**config.mk**
```make
export PLATFORM = ihp-sg13g2
export DESIGN_NAME = irq_request_ctrl_flat
export DESIGN_NICKNAME = d
export VERILOG_FILES = /design/src/rtl/irq_request_ctrl_if.sv /design/src/rtl/irq_request_ctrl.sv /design/src/flat_wrapper.sv
export SDC_FILE = /design/constraint.sdc
export NUM_CORES = 1
export LEC_CHECK = 0
export BUFFER_PORTS_ARGS = -buffer_cell sg13g2_buf_1
export CORE_MARGIN = 20
export CORE_UTILIZATION = 50
export DETAILED_ROUTE_END_ITERATION = 6
export GPL_TIMING_DRIVEN = 0
export PLACE_DENSITY = 0.78
export SYNTH_ARGS = -nofsm -noshare
export SYNTH_HDL_FRONTEND = slang
export SYNTH_SLANG_ARGS = --single-unit
```
**constraint.sdc**
```tcl
create_clock -name clk -period 1.3 [get_ports clk]
set_input_delay 0.195 -clock clk [delete_from_list [all_inputs] [get_ports clk]]
set_output_delay 0.195 -clock clk [all_outputs]
set_load 0.01 [all_outputs]
```
**src/rtl/irq_request_ctrl_if.sv**
```systemverilog
`default_nettype none
// ============================================================================
// Module      : irq_request_ctrl_if
// Description : Interrupt request / service handshake between the request
//               controller (master) and the PC interrupt-sequencing block
//               (slave). Requests flow master->slave; running levels and
//               one-cycle done pulses flow back.
// Revision    : 1.0 - initial release
// ============================================================================
interface irq_request_ctrl_if;
  logic interrupt1;
  logic interrupt2;
  logic interrupt3;
  logic interrupt1_running;
  logic interrupt2_running;
  logic interrupt3_running;
  logic interrupt1_done;
  logic interrupt2_done;
  logic interrupt3_done;

  // Request controller side
  modport master (
    output interrupt1, interrupt2, interrupt3,
    input  interrupt1_running, interrupt2_running, interrupt3_running,
    input  interrupt1_done, interrupt2_done, interrupt3_done
  );

  // PC / sequencer side
  modport slave (
    input  interrupt1, interrupt2, interrupt3,
    output interrupt1_running, interrupt2_running, interrupt3_running,
    output interrupt1_done, interrupt2_done, interrupt3_done
  );
endinterface
`default_nettype wire

```
**src/rtl/irq_request_ctrl.sv**
```systemverilog
`default_nettype none
// ============================================================================
// Module      : irq_request_ctrl
// Description : Initiator side of the CPU interrupt handshake. Synchronises
//               three raw request lines, captures rising edges into pending
//               latches, gates them by mask and nesting state into registered
//               interrupt1..3 levels, retires them on the running edge, flags
//               lost requests and counts serviced interrupts.
//               Optional feature macro: IRQ_TIMEOUT_EN (per-level request
//               timeout with sticky flag and forced pending clear).
// Revision    : 1.0 - initial release
// ============================================================================
module irq_request_ctrl #(
  parameter int SYNC_STAGES = 2,     // must be >= 2
  parameter int CNT_W       = 16,
  parameter int TIMEOUT_CYC = 1024
) (
  input  wire logic             clk,
  input  wire logic             clr_n,
  input  wire logic [2:0]       irq_src,
  input  wire logic [2:0]       irq_mask,
  input  wire logic             lost_clr,
  irq_request_ctrl_if.master    pc_if,
  output logic      [2:0]       pending,
  output logic      [2:0]       lost,
  output logic      [1:0]       active_level,
  output logic      [CNT_W-1:0] serviced_cnt,
  output logic      [2:0]       irq_timeout
);

  logic [2:0]       r_sync [SYNC_STAGES];
  logic [2:0]       r_sync_d;
  logic [2:0]       r_run_d;
  logic [2:0]       r_pending;
  logic [2:0]       r_lost;
  logic [2:0]       r_int;
  logic [1:0]       r_active;
  logic [CNT_W-1:0] r_cnt;

  logic [2:0]       w_run;
  logic [2:0]       w_done;
  logic [2:0]       w_rise;
  logic [2:0]       w_ack;
  logic [2:0]       w_tmo_hit;
  logic [2:0]       w_gate;
  logic [2:0]       w_pending_nxt;
  logic [2:0]       w_lost_nxt;
  logic [1:0]       w_pop;

  assign w_run  = {pc_if.interrupt3_running, pc_if.interrupt2_running, pc_if.interrupt1_running};
  assign w_done = {pc_if.interrupt3_done, pc_if.interrupt2_done, pc_if.interrupt1_done};

  // Synchroniser chain plus one extra stage for rising-edge detection
  always_ff @(posedge clk or negedge clr_n) begin
    if (!clr_n) begin
      for (int i = 0; i < SYNC_STAGES; i++) r_sync[i] <= 3'b000;
      r_sync_d <= 3'b000;
    end else begin
      r_sync[0] <= irq_src;
      for (int i = 1; i < SYNC_STAGES; i++) r_sync[i] <= r_sync[i-1];
      r_sync_d <= r_sync[SYNC_STAGES-1];
    end
  end

  assign w_rise = r_sync[SYNC_STAGES-1] & ~r_sync_d;

  // Delayed running levels; an acknowledge is the rising edge of running
  always_ff @(posedge clk or negedge clr_n) begin
    if (!clr_n) r_run_d <= 3'b000;
    else        r_run_d <= w_run;
  end

  assign w_ack = w_run & ~r_run_d;

  // A new request wins over a same-cycle ack or timeout; lost only counts
  // a second edge that nobody acknowledged, and setting beats lost_clr.
  assign w_pending_nxt = w_rise | (r_pending & ~(w_ack | w_tmo_hit));
  assign w_lost_nxt    = (w_rise & r_pending & ~w_ack) | (r_lost & ~{3{lost_clr}});

  // Pending and lost latches
  always_ff @(posedge clk or negedge clr_n) begin
    if (!clr_n) begin
      r_pending <= 3'b000;
      r_lost    <= 3'b000;
    end else begin
      r_pending <= w_pending_nxt;
      r_lost    <= w_lost_nxt;
    end
  end

  // Level 3 is highest priority: a running level blocks itself and all lower
  assign w_gate[2] = r_pending[2] & ~irq_mask[2] & ~w_run[2];
  assign w_gate[1] = r_pending[1] & ~irq_mask[1] & ~w_run[1] & ~w_run[2];
  assign w_gate[0] = r_pending[0] & ~irq_mask[0] & ~w_run[0] & ~w_run[1] & ~w_run[2];

  // Registered request levels presented to the PC
  always_ff @(posedge clk or negedge clr_n) begin
    if (!clr_n) r_int <= 3'b000;
    else        r_int <= w_gate;
  end

  // Highest level currently in service (0 = user code)
  always_ff @(posedge clk or negedge clr_n) begin
    if (!clr_n)        r_active <= 2'd0;
    else if (w_run[2]) r_active <= 2'd3;
    else if (w_run[1]) r_active <= 2'd2;
    else if (w_run[0]) r_active <= 2'd1;
    else               r_active <= 2'd0;
  end

  assign w_pop = 2'(w_done[0]) + 2'(w_done[1]) + 2'(w_done[2]);

  // Serviced-interrupt counter, wraps naturally
  always_ff @(posedge clk or negedge clr_n) begin
    if (!clr_n) r_cnt <= '0;
    else        r_cnt <= r_cnt + CNT_W'(w_pop);
  end

`ifdef IRQ_TIMEOUT_EN
  localparam int TW = $clog2(TIMEOUT_CYC + 1);

  logic [TW-1:0] r_to_cnt [3];
  logic [2:0]    r_timeout;

  // A level times out after TIMEOUT_CYC consecutive cycles with its request high
  always_comb begin
    w_tmo_hit = 3'b000;
    for (int n = 0; n < 3; n++)
      w_tmo_hit[n] = r_int[n] && (r_to_cnt[n] == TW'(TIMEOUT_CYC - 1));
  end

  // Per-level unacknowledged-request counters and sticky timeout flags
  always_ff @(posedge clk or negedge clr_n) begin
    if (!clr_n) begin
      for (int n = 0; n < 3; n++) r_to_cnt[n] <= '0;
      r_timeout <= 3'b000;
    end else begin
      for (int n = 0; n < 3; n++) begin
        if (!r_int[n] || w_tmo_hit[n]) r_to_cnt[n] <= '0;
        else                           r_to_cnt[n] <= r_to_cnt[n] + 1'b1;
      end
      r_timeout <= w_tmo_hit | (r_timeout & ~{3{lost_clr}});
    end
  end

  assign irq_timeout = r_timeout;
`else
  logic w_unused_timeout;

  assign w_tmo_hit        = 3'b000;
  assign irq_timeout      = 3'b000;
  assign w_unused_timeout = (TIMEOUT_CYC != 0);
`endif

  assign pc_if.interrupt1 = r_int[0];
  assign pc_if.interrupt2 = r_int[1];
  assign pc_if.interrupt3 = r_int[2];
  assign pending          = r_pending;
  assign lost             = r_lost;
  assign active_level     = r_active;
  assign serviced_cnt     = r_cnt;

endmodule
`default_nettype wire

```
**src/flat_wrapper.sv**
```systemverilog
// flat-port wrapper written by rule: the top's interface ports become plain ports
module irq_request_ctrl_flat 
#(
  parameter int SYNC_STAGES = 2,                    
  parameter int CNT_W       = 16,
  parameter int TIMEOUT_CYC = 1024
)
  (clk, clr_n, irq_src, irq_mask, lost_clr, pending, lost, active_level, serviced_cnt, irq_timeout, pc_if_interrupt1, pc_if_interrupt2, pc_if_interrupt3, pc_if_interrupt1_running, pc_if_interrupt2_running, pc_if_interrupt3_running, pc_if_interrupt1_done, pc_if_interrupt2_done, pc_if_interrupt3_done);
  irq_request_ctrl_if pc_if_i ();
  input  wire logic clk;
  input  wire logic clr_n;
  input  wire logic [2:0] irq_src;
  input  wire logic [2:0] irq_mask;
  input  wire logic lost_clr;
  output logic      [2:0] pending;
  output logic      [2:0] lost;
  output logic      [1:0] active_level;
  output logic      [CNT_W-1:0] serviced_cnt;
  output logic      [2:0] irq_timeout;
  output wire logic [$bits(pc_if_i.interrupt1)-1:0] pc_if_interrupt1;
  output wire logic [$bits(pc_if_i.interrupt2)-1:0] pc_if_interrupt2;
  output wire logic [$bits(pc_if_i.interrupt3)-1:0] pc_if_interrupt3;
  input wire logic [$bits(pc_if_i.interrupt1_running)-1:0] pc_if_interrupt1_running;
  input wire logic [$bits(pc_if_i.interrupt2_running)-1:0] pc_if_interrupt2_running;
  input wire logic [$bits(pc_if_i.interrupt3_running)-1:0] pc_if_interrupt3_running;
  input wire logic [$bits(pc_if_i.interrupt1_done)-1:0] pc_if_interrupt1_done;
  input wire logic [$bits(pc_if_i.interrupt2_done)-1:0] pc_if_interrupt2_done;
  input wire logic [$bits(pc_if_i.interrupt3_done)-1:0] pc_if_interrupt3_done;
  assign pc_if_interrupt1 = pc_if_i.interrupt1;
  assign pc_if_interrupt2 = pc_if_i.interrupt2;
  assign pc_if_interrupt3 = pc_if_i.interrupt3;
  assign pc_if_i.interrupt1_running = pc_if_interrupt1_running;
  assign pc_if_i.interrupt2_running = pc_if_interrupt2_running;
  assign pc_if_i.interrupt3_running = pc_if_interrupt3_running;
  assign pc_if_i.interrupt1_done = pc_if_interrupt1_done;
  assign pc_if_i.interrupt2_done = pc_if_interrupt2_done;
  assign pc_if_i.interrupt3_done = pc_if_interrupt3_done;
  irq_request_ctrl #(.SYNC_STAGES(SYNC_STAGES), .CNT_W(CNT_W), .TIMEOUT_CYC(TIMEOUT_CYC)) u_core (.clk(clk), .clr_n(clr_n), .irq_src(irq_src), .irq_mask(irq_mask), .lost_clr(lost_clr), .pc_if(pc_if_i), .pending(pending), .lost(lost), .active_level(active_level), .serviced_cnt(serviced_cnt), .irq_timeout(irq_timeout));
endmodule
```
# Yosys cells after proc, flatten, opt, wreduce, memory -nomap -nowiden

Cells that the tools add are included.

Register bits: 39
Output and inout port bits: 30

$add $sub $neg: 3
Mux-type cells: 3
Bitwise operators: 27

Operator list:

| cell          | count |
|---|---|
| $and 3x3->3   | 6 |
| $add 16x2->16 | 1 |
| $not 3->3     | 4 |
| $and 1x1->1   | 9 |
| $not 1->1     | 6 |
| $or 3x3->3    | 2 |
| $mux 2        | 2 |
| $add 1x1->2   | 1 |
| $add 2x1->2   | 1 |
| $mux 1        | 1 |

# Longest topological paths before layout

Gate-level depths: netlist of the first run.

Word-level depth: 5
Depth in mapped cells: 7
Gate-level depth less buffers: 5

# Least setup slack after synthesis of the first run

No wires, ideal clock.

Kind: input port to flip-flop
Start point: in pc_if_interrupt3_done
End point: reg u_core.r_cnt[8] (netlist: u_core.serviced_cnt[8])
Data arrival time: 923 ps
Path slack: 252 ps
Stages: 7
Buffers on the path: 2
Cells stage by stage: buf_8 > nor2_2 > o21ai_1 > a221oi_1 > buf_4 > nand2b_1 > xnor2_1

Longest elaborated chain between the ends: 2

Ends and longest elaborated chain:

| element              | RTL line                | text |
|---|---|---|
| from (decl)          | flat_wrapper.sv:28      | `input wire logic [$bits(pc_if_i.interrupt3_done)-1:0] pc_if_interrupt3_done;` |
| $add 2x1->2          | irq_request_ctrl.sv:111 | `assign w_pop = 2'(w_done[0]) + 2'(w_done[1]) + 2'(w_done[2]);` |
| $add 16x2->16        | irq_request_ctrl.sv:116 | `else r_cnt <= r_cnt + CNT_W'(w_pop);` |
| to (signal assigned) | irq_request_ctrl.sv:116 |  |
| to (decl)            | irq_request_ctrl.sv:38  | `logic [CNT_W-1:0] r_cnt;` |

No other way between the ends.

# Worst setup path after layout of the first run

Start point: reg u_core.r_cnt[1] (netlist: u_core.serviced_cnt[1])
End point: reg u_core.r_cnt[15] (netlist: u_core.serviced_cnt[15])

Longest elaborated chain between the ends: 1

Ends and longest elaborated chain:

| element       | RTL line |
|---|---|
| $add 16x2->16 | irq_request_ctrl.sv:116 |

No other way between the ends.

==> results by group, run 1 <==
Clocking
  – TritonCTS clock tree: done
  – Root Buffer Master: buf_4
  – Clock sink total: 39
  – Reg clk slew, reported paths: roughly 40 ps
  – H-tree depth: 3
  – Latest clock arrival within the worst-skew pair: about 210 ps
  – Hold-fix buffers, CTS: 0
  – CTS Buf Count: 9
  – Max Root-Sink Buffers: 2

Floorplan
  – Std cell rows: 19
  – Core area: about 5400 sq um
  – Die Ht: around 120 um
  – Chip Width: 115 um
  – Well tap count: 0
  – # IOs: 45
  – Initial Util: between 50 and 60%
  – Die area: between 10,000 and 15,000 sq um

Global routing
  – First-pass GRT wire length: between 7 and 8 mm
  – Maximum number of pins on one net before global-route repair: 9
  – GRT overflow: 0
  – Vias in the first global route: around 1,200
  – Initial antenna violation count: 0
  – Total GRT Usage: 5.26%

Power
  – Leakage power: roughly 0.14 uW
  – P per Cell Area: 906 nW/um^2
  – Worst vdd ir: ~0.0046 V
  – Pwr Total: between 3000 and 4000 uW

Synthesis
  – Yosys Warn Count: 1
  – Post-synthesis register bit count: 39
  – Mapped Cells: around 130
  – Netlist cell types: 23
  – Post-Syn Area per Cell: around 21 sq um
  – Cell Area, Synth: roughly 2800 sq um
  – Register area share after synthesis: between 60% and 70%
  – Post-synth top area share: 67.4%
  – Dominant cells by area after synthesis: dfrbpq_1, xnor2_1, xor2_1
  – Largest area contributor in the netlist: dfrbpq_1

Setup path
  – Setup crit start kind: flop
  – WP buf/inv: 2
  – Crit-path cells: nand2_1, o21ai_1, a221oi_1, buf_1, buf_1, nor4_1, xor2_1
  – Maximum net fanout on the critical path: 7
  – Worst reg2reg setup slack: roughly 110 ps
  – Crit-path most repeated cell: buf_1
  – WP data arrival: 1280 ps
  – Setup crit end kind: flop
  – CP required: 1390 ps
  – Crit Path Category: flop to flop
  – Crit-path slowest cell: dfrbpq_2
  – Max incr delay on CP: 230 ps
  – Kind of cell adding the most delay to the critical path: compound AO/OA/AOI/OAI gates

STA
  – F_max: about 840 MHz
  – Final hold violations: 0
  – Final Max Tran Viols: 0
  – Post-route minimum period: approximately 1200 ps
  – Endpoints failing setup: 0
  – Worst slew margin: 91.0%
  – Period utilization: 91.6%
  – Clk_skew: ~3.2 ps
  – Max-fanout violation count: 0
  – Worst-Margin Slew: between 200 and 250 ps
  – RSZ-0062 raised after global routing: no

Final layout
  – Antenna cells: 0
  – Footprint of the multi-input gates: 795 sq um
  – Area grow syn2layout: 19.3%
  – Layout Nets: ~210
  – Ratio of cells with drive above 1 in the final layout: under 10%
  – Layout fillers: 270
  – Commonest cells after routing, fill and taps aside: buf_1, dfrbpq_1, inv_1
  – Commonest non-fill, non-tap cell in the layout: buf_1
  – Sequential cell area: between 1500 and 2000 sq um
  – Finished Layout Cells: 198

Detailed routing
  – Antenna Violating Nets Remaining: 0
  – DR iter-0 viols: 38
  – Drt wl/cell: ~24 um
  – Drt drc: 0
  – TritonRoute pass-1 iters: 4
  – Vias per cell: 5.57
  – Total wire length: ~4.8 mm
  – Vias: 1,102

Placed design
  – Detailed placement HPWL: 3.86 mm
  – Port Buffers: 40
  – GP Congestion: ~0.54
  – Placed insts: about 180

Worst hold path
  – Worst Hold Class: input pin to flop

Flow run
  – Max cap viols: 0

Status
  – Status: finished clean
==> metal layers <==
metal	vias up	track usage, %	wire length, um
Metal2	485	14.2	2630
Metal3	29	7.69	2030
Metal4	0	0	102
Metal5	-	0	0
Metal1	588	-	-
==> cell type report <==
class	instances	area share, %
Sequential cell	39	56.5
Timing Repair Buffer	52	11.4
Tie cell	3	0.644
Clock inverter	1	0.161
Buffer	5	1.77
Inverter	13	2.09
Clock buffer	9	3.86
Multi-Input combinational cell	76	23.5
==> logic make-up after synthesis <==
group           synth area share, %
simple gates                   13.1
flops                          67.4
xor+xnor                       9.21
buf+inv                        4.61
compound gates                 5.44
other cells                   0.256
==> stage by stage <==
step	cell area, sq um	utilization (%)	setup WS, ps	hold WS, ps	TNS [ps]
after floorplan	2850	-	252	184	0
after global placement	3140	58.4	-2.76	185	-21.6
after detailed placement	3190	59.3	-185	187	-1200
after CTS	3340	62.2	44.4	51.3	0
after global routing	3380	62.9	4.55	41.4	0
final	3380	62.9	110	61.1	0
==> repair_timing <==
action,in CTS,in global routing
setup endpoints to repair,7,8
cloned,0,0
setup buffers,2,3
resized for setup,1,2
pin swaps,2,2
hold endpoints to repair,0,0
==> sequential cells by signal (all words and copies together), names as in the netlist <==
| signal | flops |
|---|---|
| u_core.lost | 3 |
| u_core.r_int | 3 |
| u_core.pending | 3 |
| u_core.r_run_d | 3 |
| u_core.r_sync | 6 |
| u_core.serviced_cnt | 16 |
| u_core.active_level | 2 |
| u_core.r_sync_d | 3 |
==> synth_stat cells <==
cell type,number
nor4_1,3
xnor2_1,11
nand4_1,3
buf_1,3
buf_8,1
a221oi_1,1
o21ai_1,11
nand2b_1,8
and2_1,2
xor2_1,7
nor2b_1,1
a21o_1,1
nor2_2,2
inv_1,13
nand2_1,8
or2_2,1
nor3_1,6
nor2_1,6
buf_4,1
a21oi_1,3
dfrbpq_1,39
nand3_1,2
tielo,1
==> path summary, 6_finish.rpt <==
kind / from / end / cells after the start
worst max-delay path: u_core.serviced_cnt[1] / u_core.serviced_cnt[15] / 7
worst min-delay path: irq_src[2] / u_core.r_sync[5] / 1
worst max register to register: u_core.serviced_cnt[1] / u_core.serviced_cnt[15] / 7
worst min register to register: u_core.r_sync[5] / u_core.r_sync[2] / 0
max in group asynchronous: clr_n / u_core.serviced_cnt[13] / 3
min in group asynchronous: clr_n / u_core.serviced_cnt[1] / 2
==> power breakdown <==
group / internal (uW) / switching, uW
Sequential: 1880 / 126
Clock: 256 / 243
Combinational: 260 / 296
==> worst reg2reg max path, stage delays in order, from the launching register on <==
cell,delay [ps]
dfrbpq_2,230
nand2_1,70
o21ai_1,140
a221oi_1,140
buf_1,100
buf_1,70
nor4_1,180
xor2_1,140
Power figures use the tool's default switching activity.
==> run 2, diff against run 1 <==
--- a/config.mk
+++ b/config.mk
@@ -5,12 +5,12 @@
 export SDC_FILE = /design/constraint.sdc
 export NUM_CORES = 1
 export LEC_CHECK = 0
+export ABC_AREA = 1
 export BUFFER_PORTS_ARGS = -buffer_cell sg13g2_buf_1
 export CORE_MARGIN = 20
-export CORE_UTILIZATION = 50
+export CORE_UTILIZATION = 40
 export DETAILED_ROUTE_END_ITERATION = 6
 export GPL_TIMING_DRIVEN = 0
-export PLACE_DENSITY = 0.78
 export SYNTH_ARGS = -nofsm -noshare
 export SYNTH_HDL_FRONTEND = slang
 export SYNTH_SLANG_ARGS = --single-unit
==> run 2 against run 1 <==
Net effect:
- the flow now finishes with violations (setup timing)
- non-clock buffer count is 16 higher
- synthesized area is 3.0% lower
- worst hold slack worse by 9.9 ps
- utilization is 10 points lower
- maximum frequency is 24% lower
- power is 4.6% lower
- clock skew is 2.3 ps higher
- synthesized cell count is 0.75% lower
- via count is 2.3% lower
- clock power is 3% higher
- final area is 1.7% higher
- largest power group unchanged
==> results by group, run 2 <==
STA
  – Clk_skew: 5.45 ps
  – Setup TNS: -1220 ps
  – Worst Setup Slack, final: -259 ps
  – Worst slew margin: between 90% and 100%
  – RSZ-0062 raised after global routing: yes
  – Endpoints failing setup: 7
  – Worst-Margin Slew: 229 ps
  – Max-fanout violation count: 0
  – Final Max Tran Viols: 0
  – Final hold violations: 0
  – F_max: 641 MHz
  – Period utilization: 120%
  – Post-route minimum period: 1560 ps

Synthesis
  – Multiplexer share of the synthesized area: 0%
  – Dominant cells by area after synthesis: dfrbpq_1, inv_1, xnor2_1
  – Largest area contributor in the netlist: dfrbpq_1
  – Xor and xnor area share after synthesis: just under 6%
  – Yosys Warn Count: 1
  – Simple-gate portion of the synthesized area: ~12%
  – Synth cell count leaders: dfrbpq_1, inv_1, o21ai_1, xnor2_1, nand2_1
  – Compound-Gate Fraction of Synth Area: 5.87%
  – Count leader, synth: dfrbpq_1
  – Post-synth top area share: 69.5%
  – Post-Syn Area per Cell: approximately 21 sq um
  – Netlist cell types: 22
  – Combinational family with the most area after synthesis: simple AND/OR/NAND/NOR gates
  – Top FF cell, synth: dfrbpq_1
  – Register area share after synthesis: between 60% and 70%
  – Mapped Cells: around 130
  – Cell Area, Synth: ~2800 sq um
  – Post-synthesis register bit count: 39

Setup path
  – WP data arrival: ~1700 ps
  – Crit-path cells: nand2b_2, nand2_2, nor2b_2, buf_1, a21oi_2, nor3_2, nand4_1, nor3_2, nand4_1, buf_2, nor3_2, nand3_1, nand2_1
  – Crit Path Category: flop to flop
  – Max incr delay on CP: around 200 ps
  – Setup crit end kind: flop
  – Maximum net fanout on the critical path: 4
  – WP buf/inv: 2
  – Crit-path most repeated cell: nor3_2
  – Setup crit start kind: flop
  – Crit-path slowest cell: dfrbpq_2
  – Kind of cell adding the most delay to the critical path: simple AND/OR/NAND/NOR gates
  – CP required: 1400 ps

Detailed routing
  – Vias per cell: ~5.0
  – DR iter-0 viols: 57
  – Drt drc: 0
  – Antenna Violating Nets Remaining: 0
  – TritonRoute pass-1 iters: 4
  – Drt wl/cell: ~22 um
  – Vias: about 1,100
  – Total wire length: a little under 5 mm

Worst hold path
  – Worst Hold Class: input pin to flop

Placed design
  – Detailed placement HPWL: about 3.6 mm
  – Port Buffers: 41
  – GP Congestion: approximately 0.52

Power
  – Worst vdd ir: 0.00828 V
  – Leakage power: roughly 0.21 uW
  – P per Cell Area: ~850 nW/um^2

Clocking
  – H-tree depth: 3
  – Clock sink total: 39
  – TritonCTS clock tree: done
  – Root Buffer Master: buf_4
  – Latest clock arrival within the worst-skew pair: ~220 ps
  – Hold-fix buffers, CTS: 0
  – CTS Buf Count: 9
  – Reg clk slew, reported paths: 40 ps
  – Max Root-Sink Buffers: 2

Final layout
  – Commonest cells after routing, fill and taps aside: buf_1, dfrbpq_1, inv_1
  – Antenna cells: 0
  – Area grow syn2layout: 25.0%
  – Commonest non-fill, non-tap cell in the layout: buf_1
  – Layout fillers: 371
  – Ratio of cells with drive above 1 in the final layout: 15.3%
  – Layout Nets: 231
  – Fin util: 52.5%
  – Largest register FFs: 16

Floorplan
  – Chip Width: 123 um
  – Std cell rows: 21
  – Die Ht: 123 um
  – Initial Util: 42.0%
  – Core area: roughly 6600 sq um
  – Well tap count: 0
  – # IOs: 45
  – Die area: about 15,000 sq um

Global routing
  – GRT overflow: 0
  – Vias in the first global route: between 1,000 and 1,500
  – Total GRT Usage: 4.84%
  – Maximum number of pins on one net before global-route repair: 9
  – Initial antenna violation count: 0
  – First-pass GRT wire length: 7.80 mm

Status
  – Violated checks: setup timing
  – Status: finished, violations left

Flow run
  – Max cap viols: 0
==> run 2: kinds of logic (layout without fill, tap and decap cells) <==
family / after synthesis / count (layout)
buffers and inverters: 31 / 111
other: 1 / 3
XOR/XNOR: 11 / 11
AND/OR/NAND/NOR: 35 / 35
AO/OA/AOI/OAI: 16 / 16
flip-flops: 39 / 39
==> run 2: area by class of cell <==
cell class	instances	area [sq um]	area share (%)
clock buffer	9	131	3.80
timing repair buffer	70	528	15.4
clock inverter	1	5.44	0.158
inverter	28	160	4.64
multi-input combinational	62	659	19.2
tie	3	21.8	0.633
buffer	3	21.8	0.633
sequential	39	1910	55.6
==> run 2: what timing repair did <==
| item | 4_1_cts | 5_1_grt |
|---|---|---|
| gates resized for setup | 1 | 11 |
| endpoints found under the hold margin | 0 | 0 |
| setup buffers | 24 | 14 |
| pin swaps | 6 | 9 |
| setup endpoints to repair | 8 | 9 |
==> run 2: report_power, final <==
part	switching (uW)	internal [uW]	total, uW
sequential	76.9	1840	1910
clock	255	256	511
combinational	263	234	498
==> run 2: stage by stage <==
stage	std cells	worst slack, ps	cell area, sq um	hold slack, ps	total power [uW]
after floorplan	135	-306	2770	184	2160
after global placement	176	-615	3070	185	2300
after detailed placement	182	-746	3110	184	2330
after CTS	215	-264	3420	40.8	2920
after global routing	215	-456	3440	29.1	3050
final	215	-259	3440	51.1	2920
==> run 2: worst paths after layout <==
path,endpoint,cells after the start,slack [ps],start
worst max-delay path,u_core.serviced_cnt[15],13,-260,u_core.serviced_cnt[0]
min in group asynchronous,u_core.serviced_cnt[5],1,190,clr_n
max in group asynchronous,u_core.serviced_cnt[11],3,550,clr_n
worst max register to register,u_core.serviced_cnt[15],13,-260,u_core.serviced_cnt[0]
worst min-delay path,u_core.r_sync[5],1,50,irq_src[2]
worst min register to register,u_core.r_sync[1],0,190,u_core.r_sync[4]
==> run 2: per-layer routing <==
layer   wire length [um]  vias to the layer above  part of all wire, %  GRT usage (%)
Metal5                 0                        -                    0              0
Metal4                 5                        0                 0.10              0
Metal3              1970                        2                   41           6.85
Metal1                 -                      606                    -              -
Metal2              2830                      469                   59           13.4
==> run 2: worst register-to-register path: cells and delay by family (launching register included) <==
| kind | cells | stage delay, ps |
|---|---|---|
| AO/OA/AOI/OAI | 1 | 70 |
| flip-flops | 1 | 200 |
| buffers and inverters | 2 | 210 |
| AND/OR/NAND/NOR | 10 | 980 |
